### config.mk
export PLATFORM = ihp-sg13g2
export DESIGN_NAME = instr_fetch
export DESIGN_NICKNAME = d
export VERILOG_FILES = /design/src/rtl/scc_isa_pkg.sv /design/src/rtl/fetch_queue.sv /design/src/rtl/instr_fetch.sv
export SDC_FILE = /design/constraint.sdc
export NUM_CORES = 1
export LEC_CHECK = 0
export BUFFER_PORTS_ARGS = -buffer_cell sg13g2_buf_2
export CORE_MARGIN = 20
export CORE_UTILIZATION = 52
export CTS_BUF_LIST = sg13g2_buf_16
export DETAILED_ROUTE_END_ITERATION = 16
export PLACE_DENSITY = 0.78
export SETUP_SLACK_MARGIN = 0.1
export SYNTH_ARGS = -nofsm -noshare
export SYNTH_HDL_FRONTEND = slang
export SYNTH_SLANG_ARGS = --single-unit
### constraint.sdc
create_clock -name clk -period 3.4 [get_ports clk]
set_clock_uncertainty 0.2 [all_clocks]
set_input_delay 0.51 -clock clk [delete_from_list [all_inputs] [get_ports clk]]
set_output_delay 0.51 -clock clk [all_outputs]
set_load 0.05 [all_outputs]
### src/rtl/scc_isa_pkg.sv
// Shared ISA constants for fetch and decode: instruction width, halt encoding,
// opcode field layout and the fetch-unit state encoding.
package scc_isa_pkg;

  localparam int INSTR_W = 32;
  localparam logic [INSTR_W-1:0] HALT_WORD = 32'hFFFF_FFFF;

  localparam int OPC_MSB = 31;
  localparam int OPC_LSB = 26;
  localparam int OPC_W   = OPC_MSB - OPC_LSB + 1;

  localparam logic [OPC_W-1:0] OPC_ALU    = 6'h00;
  localparam logic [OPC_W-1:0] OPC_ALUI   = 6'h01;
  localparam logic [OPC_W-1:0] OPC_LOAD   = 6'h08;
  localparam logic [OPC_W-1:0] OPC_STORE  = 6'h09;
  localparam logic [OPC_W-1:0] OPC_BRANCH = 6'h10;
  localparam logic [OPC_W-1:0] OPC_JUMP   = 6'h11;
  localparam logic [OPC_W-1:0] OPC_SYS    = 6'h3F;

  typedef enum logic [1:0] {
    FS_IDLE = 2'd0,
    FS_RUN  = 2'd1,
    FS_HALT = 2'd2
  } fetch_state_e;

  function automatic logic [OPC_W-1:0] opcode_of(input logic [INSTR_W-1:0] word);
    return word[OPC_MSB:OPC_LSB];
  endfunction

endpackage

### src/rtl/fetch_queue.sv
// Two-entry in-order buffer of fetched words {pc, instr, epoch}. Entry 0 is
// always the head, so the head fields keep their last value once the queue drains.
module fetch_queue #(
  parameter int ADDR_W = 8,
  parameter int DATA_W = 32
) (
  input  logic              clk,
  input  logic              rst_n,
  input  logic              push,
  input  logic              pop,
  input  logic              flush,
  input  logic [ADDR_W-1:0] push_pc,
  input  logic [DATA_W-1:0] push_instr,
  input  logic              push_epoch,
  output logic [ADDR_W-1:0] head_pc,
  output logic [DATA_W-1:0] head_instr,
  output logic              head_epoch,
  output logic              full,
  output logic              empty,
  output logic [1:0]        count
);

  localparam int E_W = ADDR_W + DATA_W + 1;

  logic [E_W-1:0] r_ent0;
  logic [E_W-1:0] r_ent1;
  logic [1:0]     r_count;
  logic [E_W-1:0] w_new;

  assign w_new = {push_pc, push_instr, push_epoch};
  assign {head_pc, head_instr, head_epoch} = r_ent0;
  assign full  = (r_count == 2'd2);
  assign empty = (r_count == 2'd0);
  assign count = r_count;

  // Flush only clears occupancy; entry data stays so the head output holds.
  always_ff @(posedge clk or negedge rst_n) begin
    if (!rst_n) begin
      r_count <= 2'd0;
      r_ent0  <= '0;
      r_ent1  <= '0;
    end else if (flush) begin
      r_count <= 2'd0;
    end else begin
      case ({push, pop})
        2'b11: begin
          if (r_count == 2'd2) begin
            r_ent0 <= r_ent1;
            r_ent1 <= w_new;
          end else begin
            r_ent0 <= w_new;
          end
        end
        2'b10: begin
          if (r_count == 2'd0) r_ent0 <= w_new;
          else                 r_ent1 <= w_new;
          r_count <= r_count + 2'd1;
        end
        2'b01: begin
          if (r_count == 2'd2) r_ent0 <= r_ent1;
          r_count <= r_count - 2'd1;
        end
        default: ;
      endcase
    end
  end

endmodule

### src/rtl/instr_fetch.sv
// Instruction fetch unit: owns the PC, reads a synchronous instruction memory and
// feeds decode one word per cycle with stall, redirect and halt-on-HALT_WORD.
module instr_fetch
  import scc_isa_pkg::*;
#(
  parameter int                                   ADDR_W    = 8,
  parameter logic [ADDR_W-1:0]                    RESET_PC  = '0,
  parameter logic [scc_isa_pkg::INSTR_W-1:0]      HALT_WORD = scc_isa_pkg::HALT_WORD
) (
  input  logic                              clk,
  input  logic                              rst_n,
  input  logic                              start,
  output logic                              imem_req,
  output logic [ADDR_W-1:0]                 imem_addr,
  input  logic [scc_isa_pkg::INSTR_W-1:0]   imem_rdata,
  input  logic                              stall,
  input  logic                              redirect,
  input  logic [ADDR_W-1:0]                 redirect_pc,
  output logic [scc_isa_pkg::INSTR_W-1:0]   instruction,
  output logic                              instr_valid,
  output logic [ADDR_W-1:0]                 instr_pc,
  output logic                              halted
);

  fetch_state_e        r_state;
  logic [ADDR_W-1:0]   r_pc;
  logic                r_epoch;
  logic                r_inflight;
  logic [ADDR_W-1:0]   r_req_pc;
  logic                r_req_epoch;

  logic                w_running;
  logic [1:0]          w_count;
  logic                w_full;
  logic                w_empty;
  logic [ADDR_W-1:0]   w_head_pc;
  logic [INSTR_W-1:0]  w_head_instr;
  logic                w_head_epoch;
  logic                w_head_live;
  logic                w_head_halt;
  logic                w_halt_hit;
  logic                w_redir;
  logic                w_valid;
  logic                w_pop;
  logic                w_push;
  logic                w_flush;
  logic [2:0]          w_used;
  logic                w_issue;

  assign w_running    = (r_state == FS_RUN);
  assign w_head_live  = !w_empty && (w_head_epoch == r_epoch);
  assign w_head_halt  = w_head_live && (w_head_instr == HALT_WORD);
  assign w_redir      = w_running && redirect;
  assign w_halt_hit   = w_running && w_head_halt && !redirect;
  assign w_valid      = w_running && w_head_live && !w_head_halt;
  assign w_pop        = w_valid && !stall && !redirect;
  assign w_flush      = w_redir || w_halt_hit;
  assign w_push       = r_inflight && (r_req_epoch == r_epoch) && w_running &&
                        !redirect && !w_halt_hit;

  // Slots claimed after this edge: queued words plus the pending response,
  // less the word decode takes now. Counting the pop keeps 1 word/cycle.
  assign w_used  = {1'b0, w_count} + {2'b00, r_inflight} - {2'b00, w_pop};
  assign w_issue = w_running && !redirect && !w_halt_hit && (w_used < 3'd2);

  assign imem_req    = w_issue;
  assign imem_addr   = r_pc;
  assign instruction = w_head_instr;
  assign instr_pc    = w_head_pc;
  assign instr_valid = w_valid;
  assign halted      = (r_state == FS_HALT);

  fetch_queue #(
    .ADDR_W (ADDR_W),
    .DATA_W (INSTR_W)
  ) u_queue (
    .clk        (clk),
    .rst_n      (rst_n),
    .push       (w_push),
    .pop        (w_pop),
    .flush      (w_flush),
    .push_pc    (r_req_pc),
    .push_instr (imem_rdata),
    .push_epoch (r_req_epoch),
    .head_pc    (w_head_pc),
    .head_instr (w_head_instr),
    .head_epoch (w_head_epoch),
    .full       (w_full),
    .empty      (w_empty),
    .count      (w_count)
  );

  always_ff @(posedge clk or negedge rst_n) begin
    if (!rst_n) begin
      r_state     <= FS_IDLE;
      r_pc        <= RESET_PC;
      r_epoch     <= 1'b0;
      r_inflight  <= 1'b0;
      r_req_pc    <= '0;
      r_req_epoch <= 1'b0;
    end else begin
      case (r_state)
        FS_IDLE: if (start)      r_state <= FS_RUN;
        FS_RUN:  if (w_halt_hit) r_state <= FS_HALT;
        default: ;
      endcase
      // A redirect retires the old stream: any response tagged with the old epoch is dropped.
      if (w_redir) begin
        r_pc    <= redirect_pc;
        r_epoch <= ~r_epoch;
      end else if (w_issue) begin
        r_pc        <= r_pc + 1'b1;
        r_req_pc    <= r_pc;
        r_req_epoch <= r_epoch;
      end
      r_inflight <= w_issue;
    end
  end

  a_no_overflow: assert property (@(posedge clk) disable iff (!rst_n)
    !(w_push && w_full && !w_pop));

endmodule

==> results of run 1 <==
-- layout make-up --
type | instances | share of cell area (%)
clock buffers | 17 | 7.17
clock inverters | 7 | 0.354
inverters | 11 | 0.573
multi-input cells | 253 | 33.5
flip-flops and latches | 105 | 47.8
repair buffers | 134 | 10.6
-- where the power goes --
group          internal [µW]  switching (µW)
Clock                    727             342
Combinational           28.1            37.1
Sequential              1670            2.38
Total                   2420             381
-- layer usage --
layer,vias to the layer above,track usage [%],share of wire (%)
Metal5,-,0,0
Metal4,0,0,2.2
Metal3,59,11.9,45
Metal2,1574,18.0,53
Metal1,1773,-,-
-- kinds of logic (layout without fill, tap and decap cells) --
family	after synthesis	count (layout)	share of synthesized area [%]
AND/OR/NAND/NOR	93	93	9.89
buffers and inverters	38	169	6.73
AO/OA/AOI/OAI	26	26	2.73
flip-flops	105	105	54.9
multiplexers	130	130	25.2
XOR/XNOR	4	4	0.619
-- flip-flops by register name (all words and copies together), names as in the netlist, 2 cells and up --
register / cells
u_queue.r_ent1: 41
u_queue.count: 2
u_queue.r_ent0: 41
r_req_pc: 8
r_state: 2
imem_addr: 8
-- through the flow --
| stage | cell area, µm² | hold WS [ns] | std cells |
|---|---|---|---|
| final | 10800 | 0.105 | 527 |
| after global routing | 10800 | 0.122 | 527 |
| after CTS | 10800 | 0.102 | 527 |
| after detailed placement | 9950 | 0.0944 | 503 |
| after global placement | 9950 | 0.0884 | 503 |
| after floorplan | 9380 | 0.0726 | 396 |
-- cells in the mapped netlist (5+ instances only) --
| master | number |
|---|---|
| nor2_1 | 10 |
| dfrbpq_1 | 105 |
| nand3_1 | 16 |
| buf_4 | 5 |
| buf_8 | 11 |
| or4_1 | 8 |
| nand4_1 | 14 |
| o21ai_1 | 14 |
| and2_1 | 5 |
| inv_1 | 10 |
| mux2_1 | 129 |
| a21oi_1 | 6 |
| nand2_1 | 16 |
-- worst max-delay path, cell delays in order (launching register included) --
cell and delay (ns):
dfrbpq_1 0.23, nand4_1 0.14, or4_1 0.28, or3_1 0.16
buf_1 0.14, nand3_1 0.07, and4_1 0.26, buf_1 0.25
buf_1 0.28, mux2_1 0.23
-- final timing paths --
kind | from | end | cells after the start
setup / recovery | u_queue.r_ent0[9]$_DFFE_PN0P_ | u_queue.r_ent1[32]$_DFFE_PN0P_ | 9
hold / removal | r_req_pc[2]$_DFFE_PN0P_ | r_req_pc[2]$_DFFE_PN0P_ | 2
setup reg to reg | u_queue.r_ent0[9]$_DFFE_PN0P_ | u_queue.r_ent1[32]$_DFFE_PN0P_ | 9
hold reg to reg | r_req_pc[2]$_DFFE_PN0P_ | r_req_pc[2]$_DFFE_PN0P_ | 2
max in group asynchronous | rst_n | u_queue.r_ent0[21]$_DFFE_PN0P_ | 4
min in group asynchronous | rst_n | imem_addr[4]$_DFFE_PN0P_ | 1
==> impl_metrics.json, run 1 <==
{
  "timing.max_cap.violations": 0,
  "tritoncts": "built",
  "floorplan.rows": 34,
  "post-cts-setup-buffer-count": 0,
  "source_to_sink_clock_delay_at_the_later_pin_of_the_worst_skew_pair_ns": 0.21,
  "cts_sink_cnt": 105,
  "worst_ir_drop_vdd_v": 0.00191,
  "required_ns": 3.29,
  "wirelength_metal2_mm": 8.62,
  "timing.critical_path.fanout_max": 8,
  "yosysSeqAreaShare_pct": 54.9,
  "synthesis.area_um2": 9380,
  "drive_gt1_share_pct": 22.8,
  "cts_hold_repair.buffers": 0,
  "finalSetupViolations": 0,
  "timing_worst_setup_path_type": "register to register",
  "routability_congestion_estimate": 0.538,
  "synth_nets": 441,
  "run_status": "finished with violations",
  "synth_warnings": 1,
  "post-place-ws_ns": 1.04,
  "crit_path_end_kind": "register",
  "remaining_drc_errors": 0,
  "setup_total_negative_slack_ns": 0,
  "layout.cells.most_common_list": "mux2_1 (129), dfrbpq_1 (105), buf_2 (95)",
  "multi_input_comb_area_um2": 3600,
  "period_minus_slack_ns": 2.36,
  "die_area_um2": 30400,
  "category_of_the_worst_setup_path_launch_point": "register",
  "netlist.area_leader.share_pct": 54.9,
  "layout_setup_ws_ns": 1.04,
  "first_pass_grt_wire_length_mm": 25.2,
  "maxSlewViolCount": 0,
  "global_route.overflow_total": 0,
  "nFillCells": 815,
  "clock_slew_seen_by_the_registers_of_the_worst_setup_and_hold_paths_ns": 0.02,
  "detailroute.wirelength.metal4_um": 354,
  "grt_antenna_before_repair": 0,
  "pin_count_of_the_biggest_net_entering_global_routing": 17,
  "relSlewSlack_pct": 81.8,
  "combined_flip_flop_and_latch_cell_area_um2": 5140,
  "drv_fanout": 1,
  "area_growth_syn_to_layout_pct": 14.8,
  "violations_in_the_final_reports": "max-fanout violations",
  "synthCells": 396,
  "arrival_time_of_data_at_the_critical_path_endpoint_ns": 2.25,
  "layout_commonest_cell": "mux2_1",
  "yosys-top-cells-area": "dfrbpq_1 (55%), mux2_1 (25%), buf_8 (2.8%), buf_16 (1.9%), nand4_1 (1.6%)",
  "detail_route.iter0.violations": 125,
  "max_clock_buf_depth": 2,
  "routed_wire_length_on_metal3_mm": 7.35,
  "max_freq_mhz": 424,
  "dieHeight_um": 174,
  "hold_class": "register to register",
  "cts_htree_levels": 4,
  "io_pins": 96,
  "die_width_um": 174,
  "utilization_pct": 62.5,
  "taps": 0,
  "postCtsResizedCells": 0,
  "via_count_normalized_by_instance_count": 6.46,
  "post-route-period-util_pct": 69.4,
  "core_area_um2": 17200,
  "starting_density_of_the_core_pct": 54.5,
  "reg2reg_setup_slack_ns": 1.04,
  "avgSynthCellArea_um2": 23.7,
  "worst_slew_pin_slew_ns": 0.457,
  "num-nets-final": 567,
  "grt.total_usage_pct": 7.30,
  "power_density_nw_per_um2": 260,
  "route.detailed.wl_per_inst_um": 31.0,
  "final_hold_viol_count": 0,
  "power.leakage_uw": 0.483,
  "n_antenna_cell": 0,
  "vias_post_dr": 3406,
  "synth_seq_cells": 105,
  "drt_pass1_iterations": 4,
  "synthDominantAreaCellType": "dfrbpq_1",
  "synth-main-ff-cell": "dfrbpq_1",
  "number_of_global_route_vias_before_repair": 3633,
  "grt_setup_unrepaired": "no",
  "cts_inserted_buffers": 17,
  "ant_nets": 0,
  "dpl.hpwl_mm": 12.6,
  "numPortBuffers": 95,
  "wl_mm": 16.3,
  "clk_root_buffer_cell": "buf_16",
  "yosys.cell_types.count": 37,
  "power.total_uw": 2800
}
Power figures use the tool's default switching activity.
==> run 2: changes to the inputs <==
--- a/config.mk
+++ b/config.mk
@@ -5,12 +5,13 @@
 export SDC_FILE = /design/constraint.sdc
 export NUM_CORES = 1
 export LEC_CHECK = 0
+export ABC_AREA = 1
 export BUFFER_PORTS_ARGS = -buffer_cell sg13g2_buf_2
 export CORE_MARGIN = 20
 export CORE_UTILIZATION = 52
 export CTS_BUF_LIST = sg13g2_buf_16
 export DETAILED_ROUTE_END_ITERATION = 16
-export PLACE_DENSITY = 0.78
+export PLACE_DENSITY = 0.77
 export SETUP_SLACK_MARGIN = 0.1
 export SYNTH_ARGS = -nofsm -noshare
 export SYNTH_HDL_FRONTEND = slang
==> constraint.sdc (replaced) <==
create_clock -name clk -period 2.46 [get_ports clk]
set_clock_uncertainty 0.2 [all_clocks]
set_input_delay 0.369 -clock clk [delete_from_list [all_inputs] [get_ports clk]]
set_output_delay 0.369 -clock clk [all_outputs]
set_load 0.05 [all_outputs]
==> impl_metrics.json, run 2 <==
{
  "wl_mm": 21.8,
  "global_route.overflow_total": 0,
  "remaining_drc_errors": 0,
  "hold_slack_ns": 0.101,
  "source_to_sink_clock_delay_at_the_later_pin_of_the_worst_skew_pair_ns": 0.23,
  "violations_in_the_final_reports": "max-fanout violations",
  "tritoncts": "built",
  "post-cts-setup-buffer-count": 0,
  "starting_density_of_the_core_pct": 54.4,
  "combined_flip_flop_and_latch_cell_area_um2": 5140,
  "run_status": "finished with violations",
  "postCtsResizedCells": 0,
  "post-route-period-util_pct": 85.1,
  "avgSynthCellArea_um2": 14.1,
  "layout_commonest_cell": "nand2_1",
  "io_pins": 96,
  "final_hold_viol_count": 0,
  "crit_path_end_kind": "output port",
  "hold_class": "register to register",
  "routability_congestion_estimate": 0.520,
  "ant_nets": 0,
  "max_freq_mhz": 478,
  "power.leakage_uw": 0.546,
  "reg2reg_setup_slack_ns": 0.44,
  "num-nets-final": 975,
  "r2r_cells": 12,
  "via_count_normalized_by_instance_count": 5.72,
  "reg.largest.list": "u_queue.r_ent0 x41, u_queue.r_ent1 x41",
  "setup_total_negative_slack_ns": 0,
  "floorplan.rows": 37,
  "numPortBuffers": 95,
  "synth_compound_gate_area_share_pct": 12.5,
  "cts_inserted_buffers": 17,
  "cts_hold_repair.buffers": 0,
  "worst_ir_drop_vdd_v": 0.00561,
  "synth_nets": 831,
  "arrival_time_of_data_at_the_critical_path_endpoint_ns": 1.52,
  "die_width_um": 186,
  "dominant_combinational_cell_family_by_area_after_synthesis": "simple AND/OR/NAND/NOR gates",
  "clk_root_buffer_cell": "buf_16",
  "post-synth-top-count-cell": "nand2_1",
  "taps": 0,
  "yosys.cell_types.count": 25,
  "power_density_nw_per_um2": 309,
  "maxSlewViolCount": 0,
  "synth_seq_cells": 105,
  "core_area_um2": 20300,
  "synth-xor-area-share_pct": 0.787,
  "netlist.area_leader.share_pct": 46.5,
  "die_area_um2": 34600,
  "ys_top_cells_by_count": "nand2_1 (195), nor2_1 (111), dfrbpq_1 (105)",
  "drive_gt1_share_pct": 19.5,
  "nFillCells": 1105,
  "required_ns": 1.89,
  "max_clock_buf_depth": 2,
  "grt_setup_unrepaired": "no",
  "grt_antenna_before_repair": 0,
  "vias_post_dr": 5348,
  "post-place-ws_ns": 0.435,
  "worst_setup_path_startpoint": "u_queue.r_ent0[5]$_DFFE_PN0P_",
  "worst_min_delay_path_startpoint": "r_req_pc[6]$_DFFE_PN0P_",
  "pin_count_of_the_biggest_net_entering_global_routing": 17,
  "area_growth_syn_to_layout_pct": 14.2,
  "drt_pass1_iterations": 5,
  "relSlewSlack_pct": 89.4,
  "route.detailed.wl_per_inst_um": 23.3,
  "worst_slew_pin_slew_ns": 0.267,
  "cts_htree_levels": 4,
  "multi_input_comb_area_um2": 4890,
  "timing_worst_setup_path_type": "register to output port",
  "synth-main-ff-cell": "dfrbpq_1",
  "cts_sink_cnt": 105,
  "synthesis.area_um2": 11100,
  "synthCells": 786,
  "synth-simple-area-share_pct": 30.9,
  "synth_warnings": 1,
  "number_of_global_route_vias_before_repair": 5441,
  "grt.total_usage_pct": 8.63,
  "detail_route.iter0.violations": 283,
  "dpl.hpwl_mm": 17.2,
  "drv_fanout": 1,
  "dieHeight_um": 186,
  "layout.cells.most_common_list": "nand2_1 (195), nor2_1 (111), dfrbpq_1 (105)",
  "yosys-top-cells-area": "dfrbpq_1 (46%), nand2_1 (13%), nor2_1 (7.3%), o21ai_1 (7.1%), a21oi_2 (3.7%)",
  "period_minus_slack_ns": 2.09,
  "clock_slew_seen_by_the_registers_of_the_worst_setup_and_hold_paths_ns": 0.03,
  "category_of_the_worst_setup_path_launch_point": "register",
  "first_pass_grt_wire_length_mm": 34.6,
  "finalSetupViolations": 0,
  "n_antenna_cell": 0,
  "timing.max_cap.violations": 0,
  "timing.critical_path.fanout_max": 7,
  "post_synth_mux_area_share_pct": 0,
  "layout_setup_ws_ns": 0.367,
  "worstSetupEndpoint": "imem_req",
  "synthDominantAreaCellType": "dfrbpq_1",
  "worstReg2RegEnd": "u_queue.r_ent0[4]$_DFFE_PN0P_",
  "beginning_of_the_worst_register_to_register_path": "u_queue.r_ent0[5]$_DFFE_PN0P_",
  "yosysSeqAreaShare_pct": 46.5
}
## run 2: changes by cell type after synthesis, sizes merged, moves of 40 or more
cell,change
inv,+54
nor2,+115
a21oi,+40
mux2,-130
o21ai,+73
nand2,+200
## run 2: kinds of logic (layout without fill, tap and decap cells)
logic type      after synthesis  count (layout)
xor+xnor                      6               6
compound gates              135             135
simple gates                429             429
buf+inv                     111             260
flops                       105             105
## run 2: where the power goes
group / total [µW] / internal (µW) / switching, µW
clock network: 1510 / 1010 / 507
logic: 93.0 / 37.0 / 55.9
registers: 2300 / 2300 / 0
## run 2: worst min path at each step
stage | end | slack (ns) | depth (start not counted)
global placement | r_req_pc[5]$_DFFE_PN0P_ | 0.08 | 2
global route | u_queue.r_ent1[29]$_DFFE_PN0P_ | 0.11 | 2
CTS | r_req_pc[6]$_DFFE_PN0P_ | 0.1 | 2
detailed placement | r_req_pc[6]$_DFFE_PN0P_ | 0.09 | 2
finish | r_req_pc[6]$_DFFE_PN0P_ | 0.10 | 2
floorplan | r_req_pc[0]$_DFFE_PN0P_ | 0.07 | 2
## run 2: critical path, stage by stage, from the launching register on
cell and delay, ns:
dfrbpq_1 0.24, nand2_1 0.08, nor2_1 0.06, nand2_1 0.08, nor2_1 0.12, nand2_2 0.14
nand3_1 0.10, nand2_1 0.08, nand2_1 0.05, nand2_1 0.05, nand2_1 0.10, inv_1 0.06
buf_2 0.14
## run 2: metal layers
metal | GRT usage [%] | wire length (µm) | share of wire [%]
Metal3 | 13.2 | 9370 | 43
Metal5 | 0 | 0 | 0
Metal4 | 0.0655 | 808 | 3.7
Metal2 | 22.3 | 11600 | 53
## run 2: area by class of cell
cell class	count	share of cell area (%)
sequential	105	40.7
multi-input combinational	570	38.7
timing repair buffer	171	11.3
clock buffer	17	6.10
inverter	65	2.89
clock inverter	7	0.302
## run 2: per-stage QoR
stage	utilization (%)	cell area, µm²	total power [µW]	cells
2_1_floorplan	-	11100	2350	786
3_3_place_gp	58.1	11800	2410	911
3_5_place_dp	58.1	11800	2410	911
4_1_cts	62.1	12600	3920	935
5_1_grt	62.1	12600	3990	935
6_report	62.1	12600	3900	935
==> run 3: changes to the inputs <==
--- a/config.mk
+++ b/config.mk
@@ -11,6 +11,7 @@
 export CORE_UTILIZATION = 52
 export CTS_BUF_LIST = sg13g2_buf_16
 export DETAILED_ROUTE_END_ITERATION = 16
+export GPL_TIMING_DRIVEN = 0
 export PLACE_DENSITY = 0.77
 export SETUP_SLACK_MARGIN = 0.1
 export SYNTH_ARGS = -nofsm -noshare
==> impl_metrics.json, run 3 (synthesis results as in run 2) <==
{
  "run_status": "finished with violations",
  "violations_in_the_final_reports": "max-fanout violations",
  "grt.total_usage_pct": 9.97,
  "max_clock_buf_depth": 2,
  "detail_route.iter0.violations": 305,
  "die_area_um2": 34600,
  "worst_slew_pin_slew_ns": 0.296,
  "required_ns": 1.89,
  "post-route-period-util_pct": 96.0,
  "route.detailed.wl_per_inst_um": 26.4,
  "io_pins": 96,
  "max_freq_mhz": 424,
  "nFillCells": 1054,
  "final_hold_viol_count": 0,
  "cts_sink_cnt": 105,
  "routability_congestion_estimate": 0.524,
  "hold_class": "register to register",
  "dieHeight_um": 186,
  "drv_fanout": 1,
  "power.total_uw": 3900,
  "tritoncts": "built",
  "detailed_place.area_um2": 12400,
  "wirelength_metal2_mm": 13.2,
  "hold_slack_ns": 0.0977,
  "reg.largest.list": "u_queue.r_ent0 x41, u_queue.r_ent1 x41",
  "drive_gt1_share_pct": 23.5,
  "number_of_global_route_vias_before_repair": 5696,
  "global_route.overflow_total": 0,
  "area_growth_syn_to_layout_pct": 20.0,
  "grt_setup_unrepaired": "yes",
  "maxSlewViolCount": 0,
  "num-nets-final": 1012,
  "ant_nets": 0,
  "numPortBuffers": 95,
  "dpl.hpwl_mm": 20.4,
  "layout_commonest_cell": "nand2_1",
  "detailroute.wirelength.metal4_mm": 1.38,
  "remaining_drc_errors": 0,
  "arrival_time_of_data_at_the_critical_path_endpoint_ns": 1.79,
  "finish.instance_area_um2": 13300,
  "clock_slew_seen_by_the_registers_of_the_worst_setup_and_hold_paths_ns": 0.03,
  "finalSetupViolations": 0,
  "clk_root_buffer_cell": "buf_16",
  "drt_pass1_iterations": 4,
  "crit_path_end_kind": "output port",
  "category_of_the_worst_setup_path_launch_point": "register",
  "timing.max_cap.violations": 0,
  "cts_htree_levels": 4,
  "setup_total_negative_slack_ns": 0,
  "first_pass_grt_wire_length_mm": 38.6,
  "floorplan.rows": 37,
  "cts_inserted_buffers": 17,
  "period_minus_slack_ns": 2.36,
  "worst_ir_drop_vdd_v": 0.0204,
  "timing_worst_setup_path_type": "register to output port",
  "timing.critical_path.fanout_max": 8,
  "n_antenna_cell": 0,
  "layout.cells.most_common_list": "nand2_1 (193), buf_2 (112), nor2_1 (108)",
  "grt_antenna_before_repair": 0,
  "routed_wire_length_on_metal3_mm": 11.1,
  "core_area_um2": 20300,
  "cts_hold_repair.buffers": 0,
  "wl_mm": 25.7,
  "starting_density_of_the_core_pct": 54.4,
  "die_width_um": 186,
  "reg2reg_setup_slack_ns": 0.25,
  "taps": 0,
  "via_count_normalized_by_instance_count": 5.94,
  "source_to_sink_clock_delay_at_the_later_pin_of_the_worst_skew_pair_ns": 0.21,
  "dr.max_layer_used": "Metal4",
  "utilization_pct": 65.3,
  "power.leakage_uw": 0.520,
  "power_density_nw_per_um2": 293,
  "pin_count_of_the_biggest_net_entering_global_routing": 17,
  "relSlewSlack_pct": 88.2,
  "vias_post_dr": 5773
}
[run 3: cell types whose count changed in the layout (fill, tap and decap cells not counted), sizes merged]
cell,delta
buf,+37
[run 3: cell type report]
cell class                      count  area (µm²)  area share, %
Sequential cell                   105        5150           38.8
Multi-Input combinational cell    570        4910           36.9
Timing Repair Buffer              162        1390           10.4
Clock buffer                       17         771           5.80
Buffer                             46         671           5.05
Inverter                           65         365           2.74
Clock inverter                      7        38.1          0.287
[run 3: power by group]
| part | switching (µW) | total (µW) | internal (µW) |
|---|---|---|---|
| registers | 0 | 2300 | 2300 |
| logic | 57.2 | 94.1 | 36.9 |
| clock network | 497 | 1500 | 1010 |
| total | 554 | 3900 | 3340 |
[run 3: final timing paths]
check,from,endpoint,cells past startpoint
worst max-delay path,r_epoch$_DFFE_PN0P_,imem_req,15
worst min-delay path,u_queue.r_ent1[23]$_DFFE_PN0P_,u_queue.r_ent1[23]$_DFFE_PN0P_,2
worst max register to register,r_epoch$_DFFE_PN0P_,u_queue.r_ent0[38]$_DFFE_PN0P_,13
worst min register to register,u_queue.r_ent1[23]$_DFFE_PN0P_,u_queue.r_ent1[23]$_DFFE_PN0P_,2
max in group asynchronous,rst_n,u_queue.r_ent0[0]$_DFFE_PN0P_,5
min in group asynchronous,rst_n,u_queue.r_ent1[20]$_DFFE_PN0P_,3
[run 3: per-layer routing]
layer,GRT usage (%),up-vias
Metal1,-,2944
Metal5,0,-
Metal2,25.5,2640
Metal3,15.4,189
Metal4,0.196,0
[run 3: what timing repair did]
| action | 4_1_cts | 5_1_grt |
|---|---|---|
| setup buffers | 3 | 1 |
| resized for setup | 13 | 6 |
| pin swaps | 2 | 2 |
| cloned | 0 | 0 |
| endpoints found under the setup margin | 26 | 26 |
[run 3: critical path, stage by stage (launching register included)]
cell and delay (ns):
dfrbpq_2 0.22, xnor2_1 0.13, nand2_2 0.11, nor3_2 0.12, nand2_2 0.07, nand3_1 0.10, nand2_2 0.09, nand2_1 0.05
nand2_1 0.05, nand2_1 0.06, buf_8 0.08, buf_4 0.11, buf_4 0.11, buf_4 0.12, inv_1 0.06, buf_8 0.10
[run 3: stage by stage]
step                std cells  setup WS [ns]
finish                    972         0.0991
global route              972        -0.0305
CTS                       971          0.117
detailed placement        944        -0.0532
global placement          881          0.293
floorplan                 786          0.541
